The PDK used here is ASAP7 with modified .lib files: the timing, capacitance and power values were changed, while the .lef, .gds and wire RC files are unchanged. All results below are for the modified .lib, and differ from what the original PDK gives.

### src/rtl/hazard_ctrl_pkg.sv
// Shared ISA opcode constants and hazard sequencer state encoding.
// Imported by the ID-stage decoder as well as the hazard logic.
package hazard_ctrl_pkg;

  localparam int OPC_W = 5;

  localparam logic [OPC_W-1:0] LW_1 = 5'b00000;
  localparam logic [OPC_W-1:0] LW_2 = 5'b00001;
  localparam logic [OPC_W-1:0] LW_3 = 5'b00010;
  localparam logic [OPC_W-1:0] SW   = 5'b00011;
  localparam logic [OPC_W-1:0] ADD  = 5'b00100;
  localparam logic [OPC_W-1:0] SUB  = 5'b00101;
  localparam logic [OPC_W-1:0] MUL  = 5'b01000;
  localparam logic [OPC_W-1:0] DIV  = 5'b01001;
  localparam logic [OPC_W-1:0] BEQ  = 5'b01010;
  localparam logic [OPC_W-1:0] JR   = 5'b01011;
  localparam logic [OPC_W-1:0] CALL = 5'b01100;
  localparam logic [OPC_W-1:0] RET  = 5'b01101;
  localparam logic [OPC_W-1:0] NOP  = 5'b11111;

  typedef enum logic [1:0] {
    RUN     = 2'd0,
    MULDIV  = 2'd1,
    MEMWAIT = 2'd2
  } hzState_e;

endpackage

### src/rtl/hazard_ctrl_if.sv
// Pipeline <-> hazard sequencer signal bundle.
// The master side is the pipeline datapath; the slave side is hazard_ctrl.
interface hazard_ctrl_if #(parameter int REG_AW = 5);
  logic              id_valid;
  logic [4:0]        id_opcode;
  logic [REG_AW-1:0] id_rs;
  logic [REG_AW-1:0] id_rt;
  logic              ex_valid;
  logic [4:0]        ex_opcode;
  logic [REG_AW-1:0] ex_rd;
  logic              ex_mem_read;
  logic              ex_branch_taken;
  logic              mem_req;
  logic              mem_ready;
  logic              pc_write;
  logic              if_id_write;
  logic              if_id_flush;
  logic              id_ex_bubble;
  logic              ex_hold;
  logic              mem_hold;
  logic              busy;
  logic              mem_err;

  modport master (
    output id_valid, id_opcode, id_rs, id_rt, ex_valid, ex_opcode, ex_rd,
           ex_mem_read, ex_branch_taken, mem_req, mem_ready,
    input  pc_write, if_id_write, if_id_flush, id_ex_bubble, ex_hold,
           mem_hold, busy, mem_err
  );

  modport slave (
    input  id_valid, id_opcode, id_rs, id_rt, ex_valid, ex_opcode, ex_rd,
           ex_mem_read, ex_branch_taken, mem_req, mem_ready,
    output pc_write, if_id_write, if_id_flush, id_ex_bubble, ex_hold,
           mem_hold, busy, mem_err
  );
endinterface

### src/rtl/hazard_ctrl_stall_counter.sv
// Loadable down-counter with freeze and zero flag; tracks remaining MUL/DIV hold cycles.
module stall_counter #(
  parameter int W = 3
) (
  input  logic         clk,
  input  logic         rst,
  input  logic         load,
  input  logic [W-1:0] loadVal,
  input  logic         dec,
  input  logic         freeze,
  output logic         zero
);

  logic [W-1:0] cnt;

  always_ff @(posedge clk) begin
    if (rst)                               cnt <= '0;
    else if (load)                         cnt <= loadVal;
    else if (dec && !freeze && cnt != '0)  cnt <= cnt - W'(1);
  end

  assign zero = (cnt == '0);

endmodule

### src/rtl/hazard_ctrl.sv
// Hazard sequencer: stall/bubble/flush strobes for load-use, multi-cycle MUL/DIV,
// data-memory wait states and taken branches, plus a sticky memory-timeout flag.
module hazard_ctrl
  import hazard_ctrl_pkg::*;
#(
  parameter int REG_AW      = 5,
  parameter int MUL_LAT     = 3,
  parameter int DIV_LAT     = 8,
  parameter int MEM_TIMEOUT = 64
) (
  input  logic          clk,
  input  logic          rst,
  hazard_ctrl_if.slave  hz
);

  localparam int MAX_LAT = (MUL_LAT > DIV_LAT) ? MUL_LAT : DIV_LAT;
  localparam int CNT_W   = (MAX_LAT > 2) ? $clog2(MAX_LAT - 1) : 1;
  localparam int WAIT_W  = $clog2(MEM_TIMEOUT);

  localparam logic [CNT_W-1:0]  MUL_LD   = CNT_W'((MUL_LAT > 1) ? MUL_LAT - 2 : 0);
  localparam logic [CNT_W-1:0]  DIV_LD   = CNT_W'((DIV_LAT > 1) ? DIV_LAT - 2 : 0);
  localparam logic [WAIT_W-1:0] WAIT_MAX = WAIT_W'(MEM_TIMEOUT - 1);
  localparam logic [WAIT_W-1:0] WAIT_PRE = WAIT_W'(MEM_TIMEOUT - 2);
  localparam logic [REG_AW-1:0] R0       = '0;
  localparam bit                MUL_STALL = (MUL_LAT > 1);
  localparam bit                DIV_STALL = (DIV_LAT > 1);

  hzState_e          state, stateNxt, retState, retNxt, effState;
  logic [WAIT_W-1:0] waitCnt;
  logic              memErr;
  logic              memStall, mdStart, loadUse;
  logic              cntLoad, cntDec, cntZero;
  logic [CNT_W-1:0]  cntLdVal;
  logic              pcW, ifIdW, ifIdFlush, idExBubble, exHold, memHold;

  assign memStall = hz.mem_req & ~hz.mem_ready;

  // The cycle memory completes, act as the state we were holding for.
  assign effState = (state == MEMWAIT) ? retState : state;

  assign mdStart = hz.ex_valid &
                   (((hz.ex_opcode == MUL) & MUL_STALL) | ((hz.ex_opcode == DIV) & DIV_STALL));

  assign loadUse = hz.ex_valid & hz.ex_mem_read & hz.id_valid & (hz.id_opcode != NOP) &
                   (hz.ex_rd != R0) & ((hz.ex_rd == hz.id_rs) | (hz.ex_rd == hz.id_rt));

  stall_counter #(.W(CNT_W)) u_mdCnt (
    .clk     (clk),
    .rst     (rst),
    .load    (cntLoad),
    .loadVal (cntLdVal),
    .dec     (cntDec),
    .freeze  (memStall),
    .zero    (cntZero)
  );

  always_ff @(posedge clk) begin
    if (rst) begin
      state    <= RUN;
      retState <= RUN;
    end else begin
      state    <= stateNxt;
      retState <= retNxt;
    end
  end

  always_ff @(posedge clk) begin
    if (rst) begin
      waitCnt <= '0;
      memErr  <= 1'b0;
    end else if (memStall) begin
      if (waitCnt != WAIT_MAX) waitCnt <= waitCnt + WAIT_W'(1);
      if (waitCnt >= WAIT_PRE) memErr  <= 1'b1;
    end else begin
      waitCnt <= '0;
    end
  end

  always_comb begin
    pcW        = 1'b1;
    ifIdW      = 1'b1;
    ifIdFlush  = 1'b0;
    idExBubble = 1'b0;
    exHold     = 1'b0;
    memHold    = 1'b0;
    stateNxt   = RUN;
    retNxt     = retState;
    cntLoad    = 1'b0;
    cntDec     = 1'b0;
    cntLdVal   = MUL_LD;

    if (memStall) begin
      pcW      = 1'b0;
      ifIdW    = 1'b0;
      exHold   = 1'b1;
      memHold  = 1'b1;
      stateNxt = MEMWAIT;
      if (state != MEMWAIT) retNxt = state;
    end else begin
      case (effState)
        MULDIV: begin
          if (!cntZero) begin
            pcW      = 1'b0;
            ifIdW    = 1'b0;
            exHold   = 1'b1;
            cntDec   = 1'b1;
            stateNxt = MULDIV;
          end
        end
        default: begin
          if (mdStart) begin
            // First EX cycle is this one; the counter covers the remaining LAT-2 holds.
            pcW      = 1'b0;
            ifIdW    = 1'b0;
            exHold   = 1'b1;
            cntLoad  = 1'b1;
            cntLdVal = (hz.ex_opcode == DIV) ? DIV_LD : MUL_LD;
            stateNxt = MULDIV;
          end else if (hz.ex_branch_taken) begin
            ifIdFlush  = 1'b1;
            idExBubble = 1'b1;
          end else if (loadUse) begin
            pcW        = 1'b0;
            ifIdW      = 1'b0;
            idExBubble = 1'b1;
          end
        end
      endcase
    end

    if (rst) begin
      pcW        = 1'b0;
      ifIdW      = 1'b0;
      ifIdFlush  = 1'b1;
      idExBubble = 1'b1;
      exHold     = 1'b0;
      memHold    = 1'b0;
    end
  end

  assign hz.pc_write     = pcW;
  assign hz.if_id_write  = ifIdW;
  assign hz.if_id_flush  = ifIdFlush;
  assign hz.id_ex_bubble = idExBubble;
  assign hz.ex_hold      = exHold;
  assign hz.mem_hold     = memHold;
  assign hz.busy         = (state != RUN) & ~rst;
  assign hz.mem_err      = memErr;

endmodule

### src/flat_wrapper.sv
// flat-port wrapper written by rule: the top's interface ports become plain ports
module hazard_ctrl_flat import hazard_ctrl_pkg::*;
#(
  parameter int REG_AW      = 5,
  parameter int MUL_LAT     = 3,
  parameter int DIV_LAT     = 8,
  parameter int MEM_TIMEOUT = 64
)
  (clk, rst, hz_id_valid, hz_id_opcode, hz_id_rs, hz_id_rt, hz_ex_valid, hz_ex_opcode, hz_ex_rd, hz_ex_mem_read, hz_ex_branch_taken, hz_mem_req, hz_mem_ready, hz_pc_write, hz_if_id_write, hz_if_id_flush, hz_id_ex_bubble, hz_ex_hold, hz_mem_hold, hz_busy, hz_mem_err);
  hazard_ctrl_if #(.REG_AW(REG_AW)) hz_i ();
  input  logic clk;
  input  logic rst;
  input wire logic [$bits(hz_i.id_valid)-1:0] hz_id_valid;
  input wire logic [$bits(hz_i.id_opcode)-1:0] hz_id_opcode;
  input wire logic [$bits(hz_i.id_rs)-1:0] hz_id_rs;
  input wire logic [$bits(hz_i.id_rt)-1:0] hz_id_rt;
  input wire logic [$bits(hz_i.ex_valid)-1:0] hz_ex_valid;
  input wire logic [$bits(hz_i.ex_opcode)-1:0] hz_ex_opcode;
  input wire logic [$bits(hz_i.ex_rd)-1:0] hz_ex_rd;
  input wire logic [$bits(hz_i.ex_mem_read)-1:0] hz_ex_mem_read;
  input wire logic [$bits(hz_i.ex_branch_taken)-1:0] hz_ex_branch_taken;
  input wire logic [$bits(hz_i.mem_req)-1:0] hz_mem_req;
  input wire logic [$bits(hz_i.mem_ready)-1:0] hz_mem_ready;
  output wire logic [$bits(hz_i.pc_write)-1:0] hz_pc_write;
  output wire logic [$bits(hz_i.if_id_write)-1:0] hz_if_id_write;
  output wire logic [$bits(hz_i.if_id_flush)-1:0] hz_if_id_flush;
  output wire logic [$bits(hz_i.id_ex_bubble)-1:0] hz_id_ex_bubble;
  output wire logic [$bits(hz_i.ex_hold)-1:0] hz_ex_hold;
  output wire logic [$bits(hz_i.mem_hold)-1:0] hz_mem_hold;
  output wire logic [$bits(hz_i.busy)-1:0] hz_busy;
  output wire logic [$bits(hz_i.mem_err)-1:0] hz_mem_err;
  assign hz_i.id_valid = hz_id_valid;
  assign hz_i.id_opcode = hz_id_opcode;
  assign hz_i.id_rs = hz_id_rs;
  assign hz_i.id_rt = hz_id_rt;
  assign hz_i.ex_valid = hz_ex_valid;
  assign hz_i.ex_opcode = hz_ex_opcode;
  assign hz_i.ex_rd = hz_ex_rd;
  assign hz_i.ex_mem_read = hz_ex_mem_read;
  assign hz_i.ex_branch_taken = hz_ex_branch_taken;
  assign hz_i.mem_req = hz_mem_req;
  assign hz_i.mem_ready = hz_mem_ready;
  assign hz_pc_write = hz_i.pc_write;
  assign hz_if_id_write = hz_i.if_id_write;
  assign hz_if_id_flush = hz_i.if_id_flush;
  assign hz_id_ex_bubble = hz_i.id_ex_bubble;
  assign hz_ex_hold = hz_i.ex_hold;
  assign hz_mem_hold = hz_i.mem_hold;
  assign hz_busy = hz_i.busy;
  assign hz_mem_err = hz_i.mem_err;
  hazard_ctrl #(.REG_AW(REG_AW), .MUL_LAT(MUL_LAT), .DIV_LAT(DIV_LAT), .MEM_TIMEOUT(MEM_TIMEOUT)) u_core (.clk(clk), .rst(rst), .hz(hz_i));
endmodule
### config.mk
export PLATFORM = asap7
export DESIGN_NAME = hazard_ctrl_flat
export DESIGN_NICKNAME = d
export VERILOG_FILES = /design/src/rtl/hazard_ctrl_pkg.sv /design/src/rtl/hazard_ctrl_if.sv /design/src/rtl/hazard_ctrl_stall_counter.sv /design/src/rtl/hazard_ctrl.sv /design/src/flat_wrapper.sv
export SDC_FILE = /design/constraint.sdc
export NUM_CORES = 1
export LEC_CHECK = 0
export BC_NLDM_LIB_FILES = /design/modified/asap7sc7p5t_AO_RVT_FF_nldm_211120.lib /design/modified/asap7sc7p5t_INVBUF_RVT_FF_nldm_220122.lib /design/modified/asap7sc7p5t_OA_RVT_FF_nldm_211120.lib /design/modified/asap7sc7p5t_SIMPLE_RVT_FF_nldm_211120.lib /design/modified/asap7sc7p5t_SEQ_RVT_FF_nldm_220123.lib
export CORE_MARGIN = 2.5
export CORE_UTILIZATION = 55
export CORNER = BC
export CTS_CLUSTER_DIAMETER = 5
export DETAILED_ROUTE_END_ITERATION = 8
export DONT_BUFFER_PORTS = 1
export GPL_ROUTABILITY_DRIVEN = 0
export PLACE_DENSITY_LB_ADDON = 0.05
export SYNTH_ARGS = -nofsm -noshare
export SYNTH_HDL_FRONTEND = slang
export SYNTH_SLANG_ARGS = --single-unit
### constraint.sdc
# times in ps, capacitances in fF
create_clock -name clk -period 160 [get_ports clk]
set_clock_uncertainty 20 [all_clocks]
set_input_delay 24 -clock clk [delete_from_list [all_inputs] [get_ports clk]]
set_output_delay 24 -clock clk [all_outputs]
set_load 2 [all_outputs]
### asap7_excerpts/config.mk
# Excerpt of asap7/config.mk
# The design's config.mk overrides what is set with ?=.
export DONT_USE_CELLS          = *x1p*_ASAP7* *xp*_ASAP7*
export DONT_USE_CELLS          += SDF* ICG*
export PLACE_DENSITY ?= 0.60
export MIN_ROUTING_LAYER       ?= M2
export MIN_CLK_ROUTING_LAYER   ?= M4
export MAX_ROUTING_LAYER       ?= M7
### asap7_excerpts/tech.lef
# Excerpt of asap7/lef/asap7_tech_1x_201209.lef
LAYER M2
  TYPE ROUTING ;
  DIRECTION HORIZONTAL ;
  WIDTH 0.018 ;
  PITCH 0.045 0.036 ;
END M2
LAYER M3
  TYPE ROUTING ;
  DIRECTION VERTICAL ;
  PITCH 0.036 ;
  WIDTH 0.018 ;
END M3
LAYER M4
  TYPE ROUTING ;
  DIRECTION HORIZONTAL ;
  PITCH 0.048 ;
  WIDTH 0.024 ;
END M4
LAYER M5
  TYPE ROUTING ;
  DIRECTION VERTICAL ;
  PITCH 0.048 ;
  WIDTH 0.024 ;
END M5
LAYER M6
  TYPE ROUTING ;
  DIRECTION HORIZONTAL ;
  PITCH 0.064 ;
  WIDTH 0.032 ;
END M6
LAYER M7
  TYPE ROUTING ;
  DIRECTION VERTICAL ;
  PITCH 0.064 ;
  WIDTH 0.032 ;
  TYPE ROUTING ;
  DIRECTION VERTICAL ;
END M7
# Excerpt of asap7/lef/asap7sc7p5t_28_R_1x_220121a.lef
SITE asap7sc7p5t
  CLASS CORE ;
  SIZE 0.054 BY 0.270 ;
END asap7sc7p5t
### asap7_excerpts/setRC.tcl
# Excerpt of asap7/setRC.tcl
# Resistance in kohm and capacitance in fF, per um of wire. Final timing uses extracted values instead.
set_layer_rc -layer M2 -resistance 4.62311E-02 -capacitance 1.84542E-01
set_layer_rc -layer M3 -resistance 3.63251E-02 -capacitance 1.53955E-01
set_layer_rc -layer M4 -resistance 2.03083E-02 -capacitance 1.89434E-01
set_layer_rc -layer M5 -resistance 1.93005E-02 -capacitance 1.71593E-01
set_layer_rc -layer M6 -resistance 1.18619E-02 -capacitance 1.76146E-01
set_layer_rc -layer M7 -resistance 1.25311E-02 -capacitance 1.47030E-01
set_wire_rc -signal -resistance 3.23151E-02 -capacitance 1.73323E-01
set_wire_rc -clock -resistance 5.13971E-02 -capacitance 1.44549E-01
### asap7_excerpts/modified/cells.lib
/* modified .lib: these are not the original PDK's values */
/* An excerpt, not the whole library; the values are the modified ones that the flow read. It holds,
   for a selection of cell families, the type with the most instances after synthesis of run 1. Some
   cells of the worst setup path after synthesis of run 1 are included. Some of that path's arcs
   have their delay table, with only the index points near the path's slews and loads. Of an arc's
   conditions, only those that set its delay on the path are kept. Further tables are examples, with
   their first few index points only. Units and nominal conditions, the same in each file, are given
   once. Other cells, attributes and tables are omitted. */
/* /design/modified/asap7sc7p5t_AO_RVT_FF_nldm_211120.lib (modified) */
library (asap7sc7p5t_AO_RVT_FF_nldm_211120) {
  delay_model : table_lookup;
  capacitive_load_unit (1,ff);
  leakage_power_unit : "1pW";
  time_unit : "1ps";
  voltage_unit : "1V";
  input_threshold_pct_fall : 50;
  input_threshold_pct_rise : 50;
  nom_voltage : 0.77;
  output_threshold_pct_fall : 50;
  output_threshold_pct_rise : 50;
  slew_lower_threshold_pct_fall : 10;
  slew_lower_threshold_pct_rise : 10;
  slew_upper_threshold_pct_fall : 90;
  slew_upper_threshold_pct_rise : 90;
  lu_table_template (delay_template_7x7_x1) {
    variable_1 : input_net_transition;
    variable_2 : total_output_net_capacitance;
  }
  cell (AO21x1_ASAP7_75t_R) {
    area : 0.08748;
    leakage_power () {
      value : 100.058;
    }
    pin (Y) {
      direction : output;
      function : "(A1 * A2) + (B)";
      timing () {
        related_pin : "A1";
        timing_sense : positive_unate;
        timing_type : combinational;
        cell_rise (delay_template_7x7_x1) {
          index_1 ("5, 10");
          index_2 ("0.72, 1.44");
          values ( \
            "10.8288, 12.8265", \
            "11.5999, 13.6008" \
          );
        }
      }
    }
    pin (A1) {
      direction : input;
      capacitance : 0.545607;
      rise_capacitance : 0.545607;
      fall_capacitance : 0.538205;
    }
    pin (A2) {
      direction : input;
      capacitance : 0.558072;
      rise_capacitance : 0.558072;
      fall_capacitance : 0.557921;
    }
    pin (B) {
      direction : input;
      capacitance : 0.558327;
      rise_capacitance : 0.5516;
      fall_capacitance : 0.558327;
    }
  }
}
/* /design/modified/asap7sc7p5t_INVBUF_RVT_FF_nldm_220122.lib (modified) */
library (asap7sc7p5t_INVBUF_RVT_FF_nldm_211120) {
  lu_table_template (delay_template_7x7_x1) {
    variable_1 : input_net_transition;
    variable_2 : total_output_net_capacitance;
  }
  cell (BUFx2_ASAP7_75t_R) {
    area : 0.0729;
    leakage_power () {
      value : 156.561;
    }
    pin (Y) {
      direction : output;
      function : "A";
      timing () {
        related_pin : "A";
        timing_sense : positive_unate;
        timing_type : combinational;
        cell_rise (delay_template_7x7_x1) {
          index_1 ("5, 10");
          index_2 ("1.44, 2.88");
          values ( \
            "9.88141, 11.6623", \
            "11.0687, 12.8451" \
          );
        }
      }
    }
    pin (A) {
      direction : input;
      capacitance : 0.536649;
      rise_capacitance : 0.536649;
      fall_capacitance : 0.536337;
    }
  }
  cell (INVx1_ASAP7_75t_R) {
    area : 0.04374;
    leakage_power () {
      value : 53.4906;
    }
    pin (Y) {
      direction : output;
      function : "!A";
    }
    pin (A) {
      direction : input;
      capacitance : 0.64953;
      rise_capacitance : 0.649494;
      fall_capacitance : 0.64953;
    }
  }
  cell (INVx2_ASAP7_75t_R) {
    area : 0.05832;
    pin (Y) {
      direction : output;
      function : "!A";
      timing () {
        related_pin : "A";
        timing_sense : negative_unate;
        timing_type : combinational;
        cell_rise (delay_template_7x7_x1) {
          index_1 ("10, 20, 40, 80");
          index_2 ("1.44, 2.88, 5.76");
          values ( \
            "5.02196, 6.82342, 9.86432", \
            "6.60716, 9.01032, 12.6711", \
            "8.7824, 11.9609, 16.9281", \
            "11.794, 16.1314, 22.7465" \
          );
        }
      }
    }
    pin (A) {
      direction : input;
      capacitance : 1.25443;
      rise_capacitance : 1.25352;
      fall_capacitance : 1.25443;
    }
  }
}
/* /design/modified/asap7sc7p5t_OA_RVT_FF_nldm_211120.lib (modified) */
library (asap7sc7p5t_OA_RVT_FF_nldm_211120) {
  lu_table_template (delay_template_7x7_x1) {
    variable_1 : input_net_transition;
    variable_2 : total_output_net_capacitance;
  }
  cell (OA211x2_ASAP7_75t_R) {
    area : 0.11664;
    pin (Y) {
      direction : output;
      function : "(A1 * B * C) + (A2 * B * C)";
      timing () {
        related_pin : "C";
        timing_sense : positive_unate;
        timing_type : combinational;
        when : "(A1 * !A2 * B)";
        cell_rise (delay_template_7x7_x1) {
          index_1 ("5, 10, 20");
          index_2 ("1.44, 2.88");
          values ( \
            "14.734, 16.8374", \
            "15.3046, 17.4077", \
            "16.2962, 18.3883" \
          );
        }
      }
    }
    pin (A1) {
      direction : input;
      capacitance : 0.530343;
      rise_capacitance : 0.525906;
      fall_capacitance : 0.530343;
    }
    pin (A2) {
      direction : input;
      capacitance : 0.559011;
      rise_capacitance : 0.558666;
      fall_capacitance : 0.559011;
    }
    pin (B) {
      direction : input;
      capacitance : 0.428277;
      rise_capacitance : 0.428277;
      fall_capacitance : 0.421685;
    }
    pin (C) {
      direction : input;
      capacitance : 0.438316;
      rise_capacitance : 0.438316;
      fall_capacitance : 0.430359;
    }
  }
  cell (OA21x2_ASAP7_75t_R) {
    area : 0.10206;
    leakage_power () {
      value : 140.888;
    }
    pin (Y) {
      direction : output;
      function : "(A1 * B) + (A2 * B)";
    }
    pin (A1) {
      direction : input;
      capacitance : 0.60599;
      rise_capacitance : 0.597918;
      fall_capacitance : 0.60599;
    }
    pin (A2) {
      direction : input;
      capacitance : 0.63552;
      rise_capacitance : 0.63552;
      fall_capacitance : 0.635453;
    }
    pin (B) {
      direction : input;
      capacitance : 0.623595;
      rise_capacitance : 0.623595;
      fall_capacitance : 0.616667;
    }
  }
}
/* /design/modified/asap7sc7p5t_SIMPLE_RVT_FF_nldm_211120.lib (modified) */
library (asap7sc7p5t_SIMPLE_RVT_FF_nldm_250407) {
  lu_table_template (delay_template_7x7) {
    variable_1 : input_net_transition;
    variable_2 : total_output_net_capacitance;
  }
  power_lut_template (power_template_7x7) {
    variable_1 : input_transition_time;
    variable_2 : total_output_net_capacitance;
  }
  cell (AND3x1_ASAP7_75t_R) {
    area : 0.08748;
    cell_leakage_power : 157.982;
    leakage_power () {
      value : 157.982;
    }
    pin (Y) {
      direction : output;
      function : "(A * B * C)";
    }
    pin (A) {
      direction : input;
      capacitance : 0.489991;
      rise_capacitance : 0.489316;
      fall_capacitance : 0.489991;
    }
    pin (B) {
      direction : input;
      capacitance : 0.459335;
      rise_capacitance : 0.459335;
      fall_capacitance : 0.450957;
    }
    pin (C) {
      direction : input;
      capacitance : 0.484063;
      rise_capacitance : 0.484063;
      fall_capacitance : 0.475108;
    }
  }
  cell (AND4x1_ASAP7_75t_R) {
    area : 0.10206;
    pin (Y) {
      direction : output;
      function : "(A * B * C * D)";
      timing () {
        related_pin : "B";
        timing_sense : positive_unate;
        timing_type : combinational;
        cell_rise (delay_template_7x7) {
          index_1 ("5, 10");
          index_2 ("1.44, 2.88, 5.76");
          values ( \
            "22.996, 27.7825, 36.0908", \
            "23.8927, 28.6762, 36.9844" \
          );
        }
      }
    }
    pin (A) {
      direction : input;
      capacitance : 0.493193;
      rise_capacitance : 0.492291;
      fall_capacitance : 0.493193;
    }
    pin (B) {
      direction : input;
      capacitance : 0.460394;
      rise_capacitance : 0.460394;
      fall_capacitance : 0.452487;
    }
    pin (C) {
      direction : input;
      capacitance : 0.459083;
      rise_capacitance : 0.459083;
      fall_capacitance : 0.450474;
    }
    pin (D) {
      direction : input;
      capacitance : 0.472542;
      rise_capacitance : 0.472542;
      fall_capacitance : 0.463386;
    }
  }
  cell (NAND2x1_ASAP7_75t_R) {
    area : 0.08748;
    cell_leakage_power : 86.1669;
    leakage_power () {
      value : 86.1669;
    }
    pin (Y) {
      direction : output;
      function : "(!A) + (!B)";
      timing () {
        related_pin : "A";
        timing_sense : negative_unate;
        timing_type : combinational;
        cell_rise (delay_template_7x7) {
          index_1 ("5, 10");
          index_2 ("0.72, 1.44");
          values ( \
            "6.04885, 7.61062", \
            "7.3273, 8.8984" \
          );
        }
      }
      internal_power () {
        related_pin : "B";
        rise_power (power_template_7x7) {
          index_1 ("5, 10, 20");
          index_2 ("0.72, 1.44, 2.88");
          values ( \
            "0.290071, 0.317141, 0.34191", \
            "0.264562, 0.288048, 0.315366", \
            "0.255544, 0.269594, 0.288444" \
          );
        }
      }
    }
    pin (A) {
      direction : input;
      capacitance : 0.841604;
      rise_capacitance : 0.841604;
      fall_capacitance : 0.815342;
    }
    pin (B) {
      direction : input;
      capacitance : 0.842829;
      rise_capacitance : 0.841573;
      fall_capacitance : 0.842829;
    }
  }
  cell (NOR2x1_ASAP7_75t_R) {
    area : 0.08748;
    cell_leakage_power : 113.765;
    leakage_power () {
      value : 113.765;
    }
    pin (Y) {
      direction : output;
      function : "(!A * !B)";
      timing () {
        related_pin : "A";
        timing_sense : negative_unate;
        timing_type : combinational;
        cell_rise (delay_template_7x7) {
          index_1 ("5, 10");
          index_2 ("0.72, 1.44");
          values ( \
            "4.66781, 5.96741", \
            "5.50625, 6.84733" \
          );
        }
      }
    }
    pin (A) {
      direction : input;
      capacitance : 0.827974;
      rise_capacitance : 0.80009;
      fall_capacitance : 0.827974;
    }
    pin (B) {
      direction : input;
      capacitance : 0.839184;
      rise_capacitance : 0.839184;
      fall_capacitance : 0.837695;
    }
  }
  cell (OR3x1_ASAP7_75t_R) {
    area : 0.08748;
    pin (Y) {
      direction : output;
      function : "(A) + (B) + (C)";
      timing () {
        related_pin : "B";
        timing_sense : positive_unate;
        timing_type : combinational;
        cell_rise (delay_template_7x7) {
          index_1 ("10, 20, 40");
          index_2 ("0.72, 1.44");
          values ( \
            "8.95155, 10.5137", \
            "10.565, 12.1567", \
            "12.6341, 14.2211" \
          );
        }
      }
    }
    pin (A) {
      direction : input;
      capacitance : 0.607936;
      rise_capacitance : 0.607936;
      fall_capacitance : 0.606794;
    }
    pin (B) {
      direction : input;
      capacitance : 0.570264;
      rise_capacitance : 0.559358;
      fall_capacitance : 0.570264;
    }
    pin (C) {
      direction : input;
      capacitance : 0.601029;
      rise_capacitance : 0.588842;
      fall_capacitance : 0.601029;
    }
  }
  cell (OR5x1_ASAP7_75t_R) {
    area : 0.11664;
    cell_leakage_power : 122.214;
    leakage_power () {
      value : 122.214;
    }
    pin (Y) {
      direction : output;
      function : "(A) + (B) + (C) + (D) + (E)";
    }
    pin (A) {
      direction : input;
      capacitance : 0.527626;
      rise_capacitance : 0.527626;
      fall_capacitance : 0.525855;
    }
    pin (B) {
      direction : input;
      capacitance : 0.485905;
      rise_capacitance : 0.475308;
      fall_capacitance : 0.485905;
    }
    pin (C) {
      direction : input;
      capacitance : 0.484041;
      rise_capacitance : 0.47293;
      fall_capacitance : 0.484041;
    }
    pin (D) {
      direction : input;
      capacitance : 0.484418;
      rise_capacitance : 0.472445;
      fall_capacitance : 0.484418;
    }
    pin (E) {
      direction : input;
      capacitance : 0.522334;
      rise_capacitance : 0.509597;
      fall_capacitance : 0.522334;
    }
  }
  cell (XOR2x2_ASAP7_75t_R) {
    area : 0.16038;
    cell_leakage_power : 403.763;
    leakage_power () {
      value : 403.763;
    }
    pin (Y) {
      direction : output;
      function : "(A * !B) + (!A * B)";
      timing () {
        related_pin : "A";
        timing_sense : non_unate;
        timing_type : combinational;
        cell_rise (delay_template_7x7) {
          index_1 ("5, 10, 20");
          index_2 ("1.44, 2.88");
          values ( \
            "13.6131, 15.1367", \
            "14.4778, 16.0038", \
            "15.9817, 17.509" \
          );
        }
      }
      internal_power () {
        related_pin : "B";
        rise_power (power_template_7x7) {
          index_1 ("5, 10, 20");
          index_2 ("1.44, 2.88");
          values ( \
            "1.08954, 1.10092", \
            "1.07922, 1.0929", \
            "1.07338, 1.08621" \
          );
        }
      }
    }
    pin (A) {
      direction : input;
      capacitance : 0.677162;
      rise_capacitance : 0.624729;
      fall_capacitance : 0.677162;
    }
    pin (B) {
      direction : input;
      capacitance : 0.735583;
      rise_capacitance : 0.735583;
      fall_capacitance : 0.731136;
    }
  }
}
/* /design/modified/asap7sc7p5t_SEQ_RVT_FF_nldm_220123.lib (modified) */
library (asap7sc7p5t_SEQ_RVT_FF_nldm_220123) {
  lu_table_template (delay_template_7x7) {
    variable_1 : input_net_transition;
    variable_2 : total_output_net_capacitance;
  }
  power_lut_template (passive_power_template_7x1) {
    variable_1 : input_transition_time;
  }
  cell (DFFHQNx1_ASAP7_75t_R) {
    area : 0.2916;
    leakage_power () {
      value : 176.317;
    }
    pin (QN) {
      direction : output;
      function : "IQN";
      timing () {
        related_pin : "CLK";
        timing_sense : non_unate;
        timing_type : rising_edge;
        cell_fall (delay_template_7x7) {
          index_1 ("5, 10, 20");
          index_2 ("2.88, 5.76, 11.52");
          values ( \
            "37.409, 45.383, 58.6828", \
            "38.7855, 46.7586, 60.0452", \
            "41.2244, 49.2001, 62.514" \
          );
        }
      }
    }
    pin (CLK) {
      direction : input;
      capacitance : 0.365407;
      rise_capacitance : 0.362214;
      fall_capacitance : 0.365407;
      internal_power () {
        when : "(!D * !QN)";
        fall_power (passive_power_template_7x1) {
          index_1 ("5, 10");
          values ( \
            "0.744537, 0.738527" \
          );
        }
      }
    }
    pin (D) {
      direction : input;
      capacitance : 0.434945;
      rise_capacitance : 0.434945;
      fall_capacitance : 0.433479;
    }
    ff (IQN,IQNN) {
      clocked_on : "CLK";
      next_state : "!D";
    }
  }
}
(results with the modified .lib)
# [The excerpt's cells in the synthesized netlist of run 1]
[synth_cells_by_type] cell="INVx1" count=15 total_area_um2=0.656
[synth_cells_by_type] cell="DFFHQNx1" count=14 total_area_um2=4.082
[synth_cells_by_type] cell="XOR2x2" count=10 total_area_um2=1.604
[synth_cells_by_type] cell="NAND2x1" count=9 total_area_um2=0.787
[synth_cells_by_type] cell="AO21x1" count=7 total_area_um2=0.612
[synth_cells_by_type] cell="AND3x1" count=6 total_area_um2=0.525
[synth_cells_by_type] cell="NOR2x1" count=6 total_area_um2=0.525
[synth_cells_by_type] cell="OR5x1" count=5 total_area_um2=0.583
[synth_cells_by_type] cell="OR3x1" count=5 total_area_um2=0.437
[synth_cells_by_type] cell="OA21x2" count=4 total_area_um2=0.408
[synth_cells_by_type] cell="BUFx2" count=3 total_area_um2=0.219
[synth_cells_by_type] cell="OA211x2" count=2 total_area_um2=0.233
[synth_cells_by_type] cell="AND4x1" count=1 total_area_um2=0.102
[synth_cells_by_type] cell="INVx2" count=1 total_area_um2=0.058
[synth_cells_by_type] cell="other types (13)" count=25 total_area_um2=2.945
[synth_cells_by_type] cell="all cells" count=113 total_area_um2=13.778

# [Cell delays on the worst setup path before layout of run 1]
# OpenSTA, ideal clock, no wires.
[synth_launch] path_kind="register to output" launch_clk_at_ps=0.0
[synth_arcs] cell="DFFHQNx1" pins="CLK -> QN" edges="rise -> fall" input_transition_ps=0.0 load_fF=4.10 cell_delay_ps=39.4 t_out_ps=39.4
[synth_arcs] cell="INVx2" pins="A -> Y" edges="fall -> rise" input_transition_ps=27.4 load_fF=1.10 cell_delay_ps=6.8 t_out_ps=46.2
[synth_arcs] cell="AND4x1" pins="B -> Y" edges="rise -> rise" input_transition_ps=7.9 load_fF=2.06 cell_delay_ps=25.6 t_out_ps=71.8
[synth_arcs] cell="OR3x1" pins="B -> Y" edges="rise -> rise" input_transition_ps=18.2 load_fF=1.24 cell_delay_ps=11.4 t_out_ps=83.2
[synth_arcs] cell="BUFx6f" pins="A -> Y" edges="rise -> rise" input_transition_ps=7.5 load_fF=6.17 cell_delay_ps=10.7 t_out_ps=93.9
[synth_arcs] cell="AND3x1" pins="B -> Y" edges="rise -> rise" input_transition_ps=7.3 load_fF=1.28 cell_delay_ps=19.0 t_out_ps=112.9
[synth_arcs] cell="OA211x2" pins="C -> Y" edges="rise -> rise" input_transition_ps=12.3 load_fF=2.54 cell_delay_ps=17.1 t_out_ps=130.0
[synth_arcs] cell="BUFx2" pins="A -> Y" edges="rise -> rise" input_transition_ps=9.9 load_fF=2.00 cell_delay_ps=11.7 t_out_ps=141.8
[synth_capture] arrival_time_ps=141.8 t_required_ps=116.0 path_slack_ps=-25.8

(results with the modified .lib)
==> out/summary.log, run 1 <==
[die] die boundary height 10.0 µm
[route] average detailed-routed wire length per instance 2.05 µm
[place] Placed Instance Area 15.4 µm²
[place] Detail Placement HPWL 291 µm
[route] number of routed nets with antenna violations 0
[die] placeable core region 22.6 µm²
[yosys] post-synthesis instance total 113
[setup_path] Setup crit end kind output port
[power_and_ir_drop] power density over the cells 15400 mW/mm²
[cells_and_area] Layout Cells excl Fill 168
[route] number of DRC markers in iteration 0 19
[sta] worst slew margin relative to its limit 0.864
[sta] transition at the pin with the smallest max-transition slack 43.5 ps
[clock_tree] CTS tree done
[run_status] status complete, but fails checks
[die] Top Ports 41
[yosys] post-synthesis cell type count 27
[clock_tree] clock transition at the registers of the reported paths 12 ps
[cells_and_area] fraction of layout instances using a drive strength above 1 0.396
[route] total iterations of the first detailed-routing run 4
[setup_path] Data arrival, critical path 144 ps
[power_and_ir_drop] maximum VDD drop 0.00440 V
[power_and_ir_drop] Pleak 0.0191 µW
[sta] number of hold violations in the final report 0
[place] number of buffer cells added on primary ports 0
[clock_tree] deepest clock path buffer count 2
[setup_path] minimum setup slack among reg-to-reg paths 5 ps
[global_route] wire length of the first global-routing pass 540 µm
[setup_path] CP Class reg -> out
[clock_tree] Inserted Clock Buffers 3
[sta] final worst slack -28.3 ps
[cells_and_area] most frequent cells in the layout INVx1_ASAP7_75t_R (16), DFFHQNx1_ASAP7_75t_R (14), BUFx2_ASAP7_75t_R (13), BUFx3_ASAP7_75t_R (11), XOR2x2_ASAP7_75t_R (10)
[clock_tree] clock root cell BUFx2_ASAP7_75t_R
[clock_tree] # H-tree levels 1
[die] number of placement rows 17
[global_route] vias in the first global route 1161
[yosys] synthesized net count 146
[place] Post-Place Setup Slack -2.61 ps
[route] via count 1139
[yosys] Warnings, synthesis 1
[yosys] sequential-to-total area share from yosys stat 0.296
[sta] Achievable Freq 5310 MHz
[run_status] violations in the final reports setup timing
[sta] minimum clock period 188 ps
[run] Max-cap violations 0
[global_route] remaining global-route overflow 0
[yosys] synthesized area 13.8 µm²
[cells_and_area] post-route cell area 16.4 µm²
[cells_and_area] most frequent standard cell in the layout excluding fill and tap cells INVx1_ASAP7_75t_R
[yosys] mean cell area of the mapped netlist 0.122 µm²
[sta] Final Max Slew Viols 0
[sta] final period utilization 1.18
[setup_path] highest fanout seen on the critical path 4
[clock_tree] Clk Latency, worst-skew pair 22 ps
[yosys] flip-flop and latch count after synthesis 14
[die] Chip Width 10.0 µm
[min_path] classification of the worst-slack hold path in -> reg
[place] placed instance count 154
[global_route] overall routing resource usage 0.0426
[setup_path] critical path launch point type register
[sta] total of endpoints with negative setup slack in the final report 5
[cells_and_area] fill count 124
[route] Vias per Instance 6.78
[cells_and_area] number of nets at the end of the flow 168
[sta] RSZ-0062 raised after global routing yes
[cells_and_area] synthesis-to-layout area growth 19.3%
[cells_and_area] Ant. Diodes 0
[setup_path] required time reported for the critical path endpoint 116 ps
[route] Residual DRC 0
[die] effective utilization at floorplan 0.611
[global_route] pin count of the biggest net entering global routing 9
[die] Die Footprint 100 µm²
[route] Total Routed Length 345 µm
[clock_tree] number of sinks on the clock net 14
==> report_power, final <==
part / total, µW / internal, µW / switching [µW]
clock: 67.6 / 32.6 / 35.0
sequential: 138 / 137 / 1.09
combinational: 48.3 / 29.8 / 18.5
==> flip-flops by register name, summed over array words and instances (netlist names) <==
signal              count
u_core.retState         2
u_core.u_mdCnt.cnt      3
u_core.hz.mem_err       1
u_core.state            2
u_core.waitCnt          6
==> Yosys cell counts <==
cell type             instances  area share
INVx1_ASAP7_75t_R            15       0.048
DFFHQNx1_ASAP7_75t_R         14        0.30
XOR2x2_ASAP7_75t_R           10        0.12
NAND2x1_ASAP7_75t_R           9       0.057
AO21x1_ASAP7_75t_R            7       0.044
AND3x1_ASAP7_75t_R            6       0.038
NOR2x1_ASAP7_75t_R            6       0.038
AND2x2_ASAP7_75t_R            5       0.032
OR3x1_ASAP7_75t_R             5       0.032
OR5x1_ASAP7_75t_R             5       0.042
AO32x1_ASAP7_75t_R            4       0.034
OA21x2_ASAP7_75t_R            4       0.030
BUFx2_ASAP7_75t_R             3       0.016
AND5x1_ASAP7_75t_R            2       0.017
AOI21x1_ASAP7_75t_R           2       0.017
OA211x2_ASAP7_75t_R           2       0.017
OAI21x1_ASAP7_75t_R           2       0.017
OR3x2_ASAP7_75t_R             2       0.015
OR4x1_ASAP7_75t_R             2       0.015
AND4x1_ASAP7_75t_R            1      0.0074
AO221x1_ASAP7_75t_R           1       0.011
AO221x2_ASAP7_75t_R           1       0.012
AOI211x1_ASAP7_75t_R          1       0.013
BUFx6f_ASAP7_75t_R            1       0.011
INVx2_ASAP7_75t_R             1      0.0042
OA31x2_ASAP7_75t_R            1       0.016
OR2x2_ASAP7_75t_R             1      0.0063
==> per-layer routing <==
metal  vias up  GRT usage  wire, µm
M2         573     0.0593        86
M6           0          0         0
M3          93     0.0874       160
M7           -          0         0
M4          32     0.0394        59
M1         441          -         -
M5           0     0.0238        39
==> worst paths after layout <==
path / startpoint / end / depth (start not counted)
setup reg to reg: u_core.state[1]$_SDFF_PP0_ / u_core.u_mdCnt.cnt[1]$_SDFFE_PP0P_ / 5
hold / removal: hz_ex_opcode[0] / u_core.u_mdCnt.cnt[1]$_SDFFE_PP0P_ / 4
setup / recovery: u_core.state[1]$_SDFF_PP0_ / hz_pc_write / 4
hold reg to reg: u_core.waitCnt[5]$_SDFFE_PP0P_ / u_core.waitCnt[5]$_SDFFE_PP0P_ / 2
==> logic make-up (layout without fill, tap and decap cells) <==
logic type | after synthesis | in the layout | share of synthesized area
compound gates | 25 | 25 | 0.210
xor+xnor | 10 | 10 | 0.116
buf+inv | 20 | 41 | 0.0783
flops | 14 | 14 | 0.296
simple gates | 44 | 44 | 0.299
==> stage by stage <==
| step | setup TNS (ps) | hold WS [ps] | utilization | power [µW] |
|---|---|---|---|---|
| 2_1_floorplan | -42.6 | 4.29 | - | 180 |
| 4_1_cts | -121 | 1.73 | 0.728 | 254 |
| 3_5_place_dp | -5.20 | 0.645 | 0.681 | 183 |
| 3_3_place_gp | -2.89 | 0.480 | 0.681 | 182 |
| 6_report | -121 | 1.84 | 0.729 | 254 |
| 5_1_grt | -150 | 0.945 | 0.729 | 262 |
==> critical path, stage by stage, from the launching register on <==
cell                  delay (ps)
DFFHQNx1_ASAP7_75t_R          40
OR4x1_ASAP7_75t_R             22
AO32x1_ASAP7_75t_R            21
AND3x1_ASAP7_75t_R            14
OA211x2_ASAP7_75t_R           23
==> repair_timing <==
action | in CTS | in global routing
pin swaps | 1 | 0
hold endpoints to repair | 8 | 0
endpoints found under the setup margin | 5 | 5
resized for setup | 1 | 1
setup buffers | 0 | 0
hold buffers | 10 | 0
==> final cells by class <==
type / instances / area [µm²] / share of cell area
timing repair buffer: 21 / 1.69 / 0.103
multi-input combinational: 79 / 8.69 / 0.529
sequential: 14 / 4.08 / 0.248
clock inverter: 1 / 0.0437 / 0.00266
tap: 34 / 0.991 / 0.0603
inverter: 16 / 0.714 / 0.0435
clock buffer: 3 / 0.219 / 0.0133
Note: power is estimated with default switching activity, not from simulation.
==> inputs of run 2 (changes only) <==
--- a/config.mk
+++ b/config.mk
@@ -7,8 +7,9 @@
 export LEC_CHECK = 0
 export BC_NLDM_LIB_FILES = /design/modified/asap7sc7p5t_AO_RVT_FF_nldm_211120.lib /design/modified/asap7sc7p5t_INVBUF_RVT_FF_nldm_220122.lib /design/modified/asap7sc7p5t_OA_RVT_FF_nldm_211120.lib /design/modified/asap7sc7p5t_SIMPLE_RVT_FF_nldm_211120.lib /design/modified/asap7sc7p5t_SEQ_RVT_FF_nldm_220123.lib
 export CORE_MARGIN = 2.5
-export CORE_UTILIZATION = 55
+export CORE_UTILIZATION = 58
 export CORNER = BC
+export CTS_BUF_LIST = BUFx8_ASAP7_75t_R
 export CTS_CLUSTER_DIAMETER = 5
 export DETAILED_ROUTE_END_ITERATION = 8
 export DONT_BUFFER_PORTS = 1
(results with the modified .lib)
==> out/summary.log, run 2 (synthesis results as in run 1) <==
[sta] worst slew margin relative to its limit 0.864 [about the same]
[global_route] remaining global-route overflow 0 [unchanged]
[die] effective utilization at floorplan 0.625 [was 0.611]
[place] Placed Instance Area 15.4 µm² [unchanged]
[clock_tree] Inserted Clock Buffers 3 [unchanged]
[clock_tree] clock transition at the registers of the reported paths 6 ps [was 12 ps]
[die] die boundary height 9.87 µm [was 10.0 µm]
[setup_path] Data arrival, critical path 148 ps [was 144 ps]
[cells_and_area] fraction of the core area covered by cells at the end of the flow 0.762 [was 0.729]
[cells_and_area] fraction of layout instances using a drive strength above 1 0.393 [was 0.396]
[sta] number of hold violations in the final report 0 [unchanged]
[cells_and_area] storage element area 4.08 µm² [unchanged]
[die] placeable core region 22.1 µm² [was 22.6 µm²]
[clock_tree] # H-tree levels 1 [unchanged]
[die] Die Footprint 97.5 µm² [was 100 µm²]
[setup_path] required time reported for the critical path endpoint 116 ps [about the same]
[setup_path] length in cells of the worst reg-to-reg path 5 [unchanged]
[clock_tree] Clk Latency, worst-skew pair 24 ps [was 22 ps]
[place] Detail Placement HPWL 273 µm [was 291 µm]
[cells_and_area] post-route cell area 16.8 µm² [was 16.4 µm²]
[place] number of buffer cells added on primary ports 0 [unchanged]
[run_status] status complete, but fails checks [unchanged]
[cells_and_area] flip-flop count of the largest register after layout 6 [unchanged]
[cells_and_area] Regs by FF count u_core.waitCnt x6, u_core.u_mdCnt.cnt x3 [unchanged]
[setup_path] critical path launch point type register [unchanged]
[global_route] pin count of the biggest net entering global routing 9 [unchanged]
[sta] transition at the pin with the smallest max-transition slack 43.6 ps [was 43.5 ps]
[clock_tree] CTS tree done [unchanged]
[run] Max-cap violations 0 [unchanged]
[cells_and_area] Top reg by flops u_core.waitCnt [unchanged]
[setup_path] Slowest Stage Delay on Critical Path 41 ps [was 40 ps]
[power_and_ir_drop] maximum VDD drop 0.00690 V [was 0.00440 V]
[sta] final period utilization 1.20 [was 1.18]
[die] Top Ports 41 [unchanged]
[sta] final worst slack -31.7 ps [was -28.3 ps]
[cells_and_area] Layout Cells excl Fill 169 [was 168]
[cells_and_area] area of combinational cells with multiple inputs 8.68 µm² [was 8.69 µm²]
[power_and_ir_drop] Pleak 0.0198 µW [was 0.0191 µW]
[setup_path] Slowest cell on crit path DFFHQNx1_ASAP7_75t_R [unchanged]
[run_status] violations in the final reports setup timing [unchanged]
[route] via count 1096 [was 1139]
[sta] Achievable Freq 5220 MHz [was 5310 MHz]
[route] Residual DRC 0 [unchanged]
[clock_tree] clock root cell BUFx8_ASAP7_75t_R [was BUFx2_ASAP7_75t_R]
[clock_tree] deepest clock path buffer count 2 [unchanged]
[clock_tree] number of sinks on the clock net 14 [unchanged]
[route] Total Routed Length 318 µm [was 345 µm]
[cells_and_area] fill count 120 [was 124]
[min_path] worst hold stages 3 [was 4]
[route] total iterations of the first detailed-routing run 4 [unchanged]
[cells_and_area] number of nets at the end of the flow 169 [was 168]
[setup_path] highest fanout seen on the critical path 5 [was 4]
[cells_and_area] most frequent cells in the layout INVx1_ASAP7_75t_R (16), DFFHQNx1_ASAP7_75t_R (14), BUFx3_ASAP7_75t_R (12), XOR2x2_ASAP7_75t_R (10), BUFx2_ASAP7_75t_R (10) [was INVx1_ASAP7_75t_R (16), DFFHQNx1_ASAP7_75t_R (14), BUFx2_ASAP7_75t_R (13), BUFx3_ASAP7_75t_R (11), XOR2x2_ASAP7_75t_R (10)]
[min_path] classification of the worst-slack hold path in -> reg [unchanged]
[power_and_ir_drop] power density over the cells 19600 mW/mm² [was 15400 mW/mm²]
[route] Vias per Instance 6.49 [was 6.78]
[sta] minimum clock period 192 ps [was 188 ps]
[setup_path] CP Class reg -> out [unchanged]
[route] number of DRC markers in iteration 0 24 [was 19]
[sta] RSZ-0062 raised after global routing yes [unchanged]
[die] Chip Width 9.87 µm [was 10.0 µm]
[setup_path] cells along the critical path OR4x1 > AO32x1 > AND3x1 > OA211x2 [unchanged]
[global_route] wire length of the first global-routing pass 503 µm [was 540 µm]
[die] number of placement rows 17 [unchanged]
[cells_and_area] Ant. Diodes 0 [unchanged]
[sta] total of endpoints with negative setup slack in the final report 5 [unchanged]
[cells_and_area] most frequent standard cell in the layout excluding fill and tap cells INVx1_ASAP7_75t_R [unchanged]
[sta] Final Max Slew Viols 0 [unchanged]
[global_route] vias in the first global route 1146 [was 1161]
[sta] Post-Route Setup TNS -132 ps [was -121 ps]
[cells_and_area] synthesis-to-layout area growth 22.0% [was 19.3%]
[global_route] overall routing resource usage 0.0394 [was 0.0426]
[route] average detailed-routed wire length per instance 1.88 µm [was 2.05 µm]
[place] placed instance count 154 [unchanged]
[route] number of routed nets with antenna violations 0 [unchanged]
[setup_path] Setup crit end kind output port [unchanged]
==> run 2: metal layers <==
| metal | global-route usage | routed length (µm) |
|---|---|---|
| M4 | 0.0217 | 34 |
| M6 | 0 | 0 |
| M2 | 0.0583 | 88 |
| M3 | 0.0806 | 144 |
| M7 | 0 | 0 |
| M5 | 0.0335 | 51 |
==> run 2: worst max-delay path, delay by kind of cell (launching register included) <==
family / cells / cell delay [ps]
AOI/OAI and AO/OA: 2 / 44
DFF: 1 / 41
and+or+nand+nor: 2 / 38
==> run 2: what timing repair did <==
action | CTS | global route
hold endpoints to repair | 8 | 0
pin swaps | 5 | 3
resized for setup | 4 | 0
setup buffers | 3 | 2
gates cloned | 0 | 0
endpoints found under the setup margin | 5 | 7
hold buffers | 10 | 0
==> run 2: final cells by class <==
cell class,instances,area share
tap,34,0.0590
clock buffer,3,0.0312
timing repair buffer,22,0.106
sequential,14,0.243
multi-input combinational,79,0.516
inverter,16,0.0425
clock inverter,1,0.00260
==> run 2: stage by stage <==
stage / hold WS, ps / worst slack [ps] / total power, µW
6_report: 0.621 / -31.7 / 329
5_1_grt: 1.99 / -34.7 / 336
4_1_cts: 0.860 / -31.5 / 330
3_5_place_dp: 0.565 / -7.37 / 183
3_3_place_gp: 0.227 / -4.77 / 182
2_1_floorplan: 4.29 / -24.6 / 180
==> run 2: final timing paths <==
path	slack, ps	end	start
setup / recovery	-32	hz_pc_write	u_core.state[1]$_SDFF_PP0_
hold / removal	0.6	u_core.state[0]$_SDFF_PP0_	rst
setup reg to reg	3	u_core.u_mdCnt.cnt[1]$_SDFFE_PP0P_	u_core.state[1]$_SDFF_PP0_
hold reg to reg	21	u_core.waitCnt[5]$_SDFFE_PP0P_	u_core.waitCnt[5]$_SDFFE_PP0P_
==> run 2: where the power goes <==
group / switching (µW) / internal, µW
Clock: 36.0 / 105
Combinational: 18.1 / 30.1
Sequential: 1.16 / 138
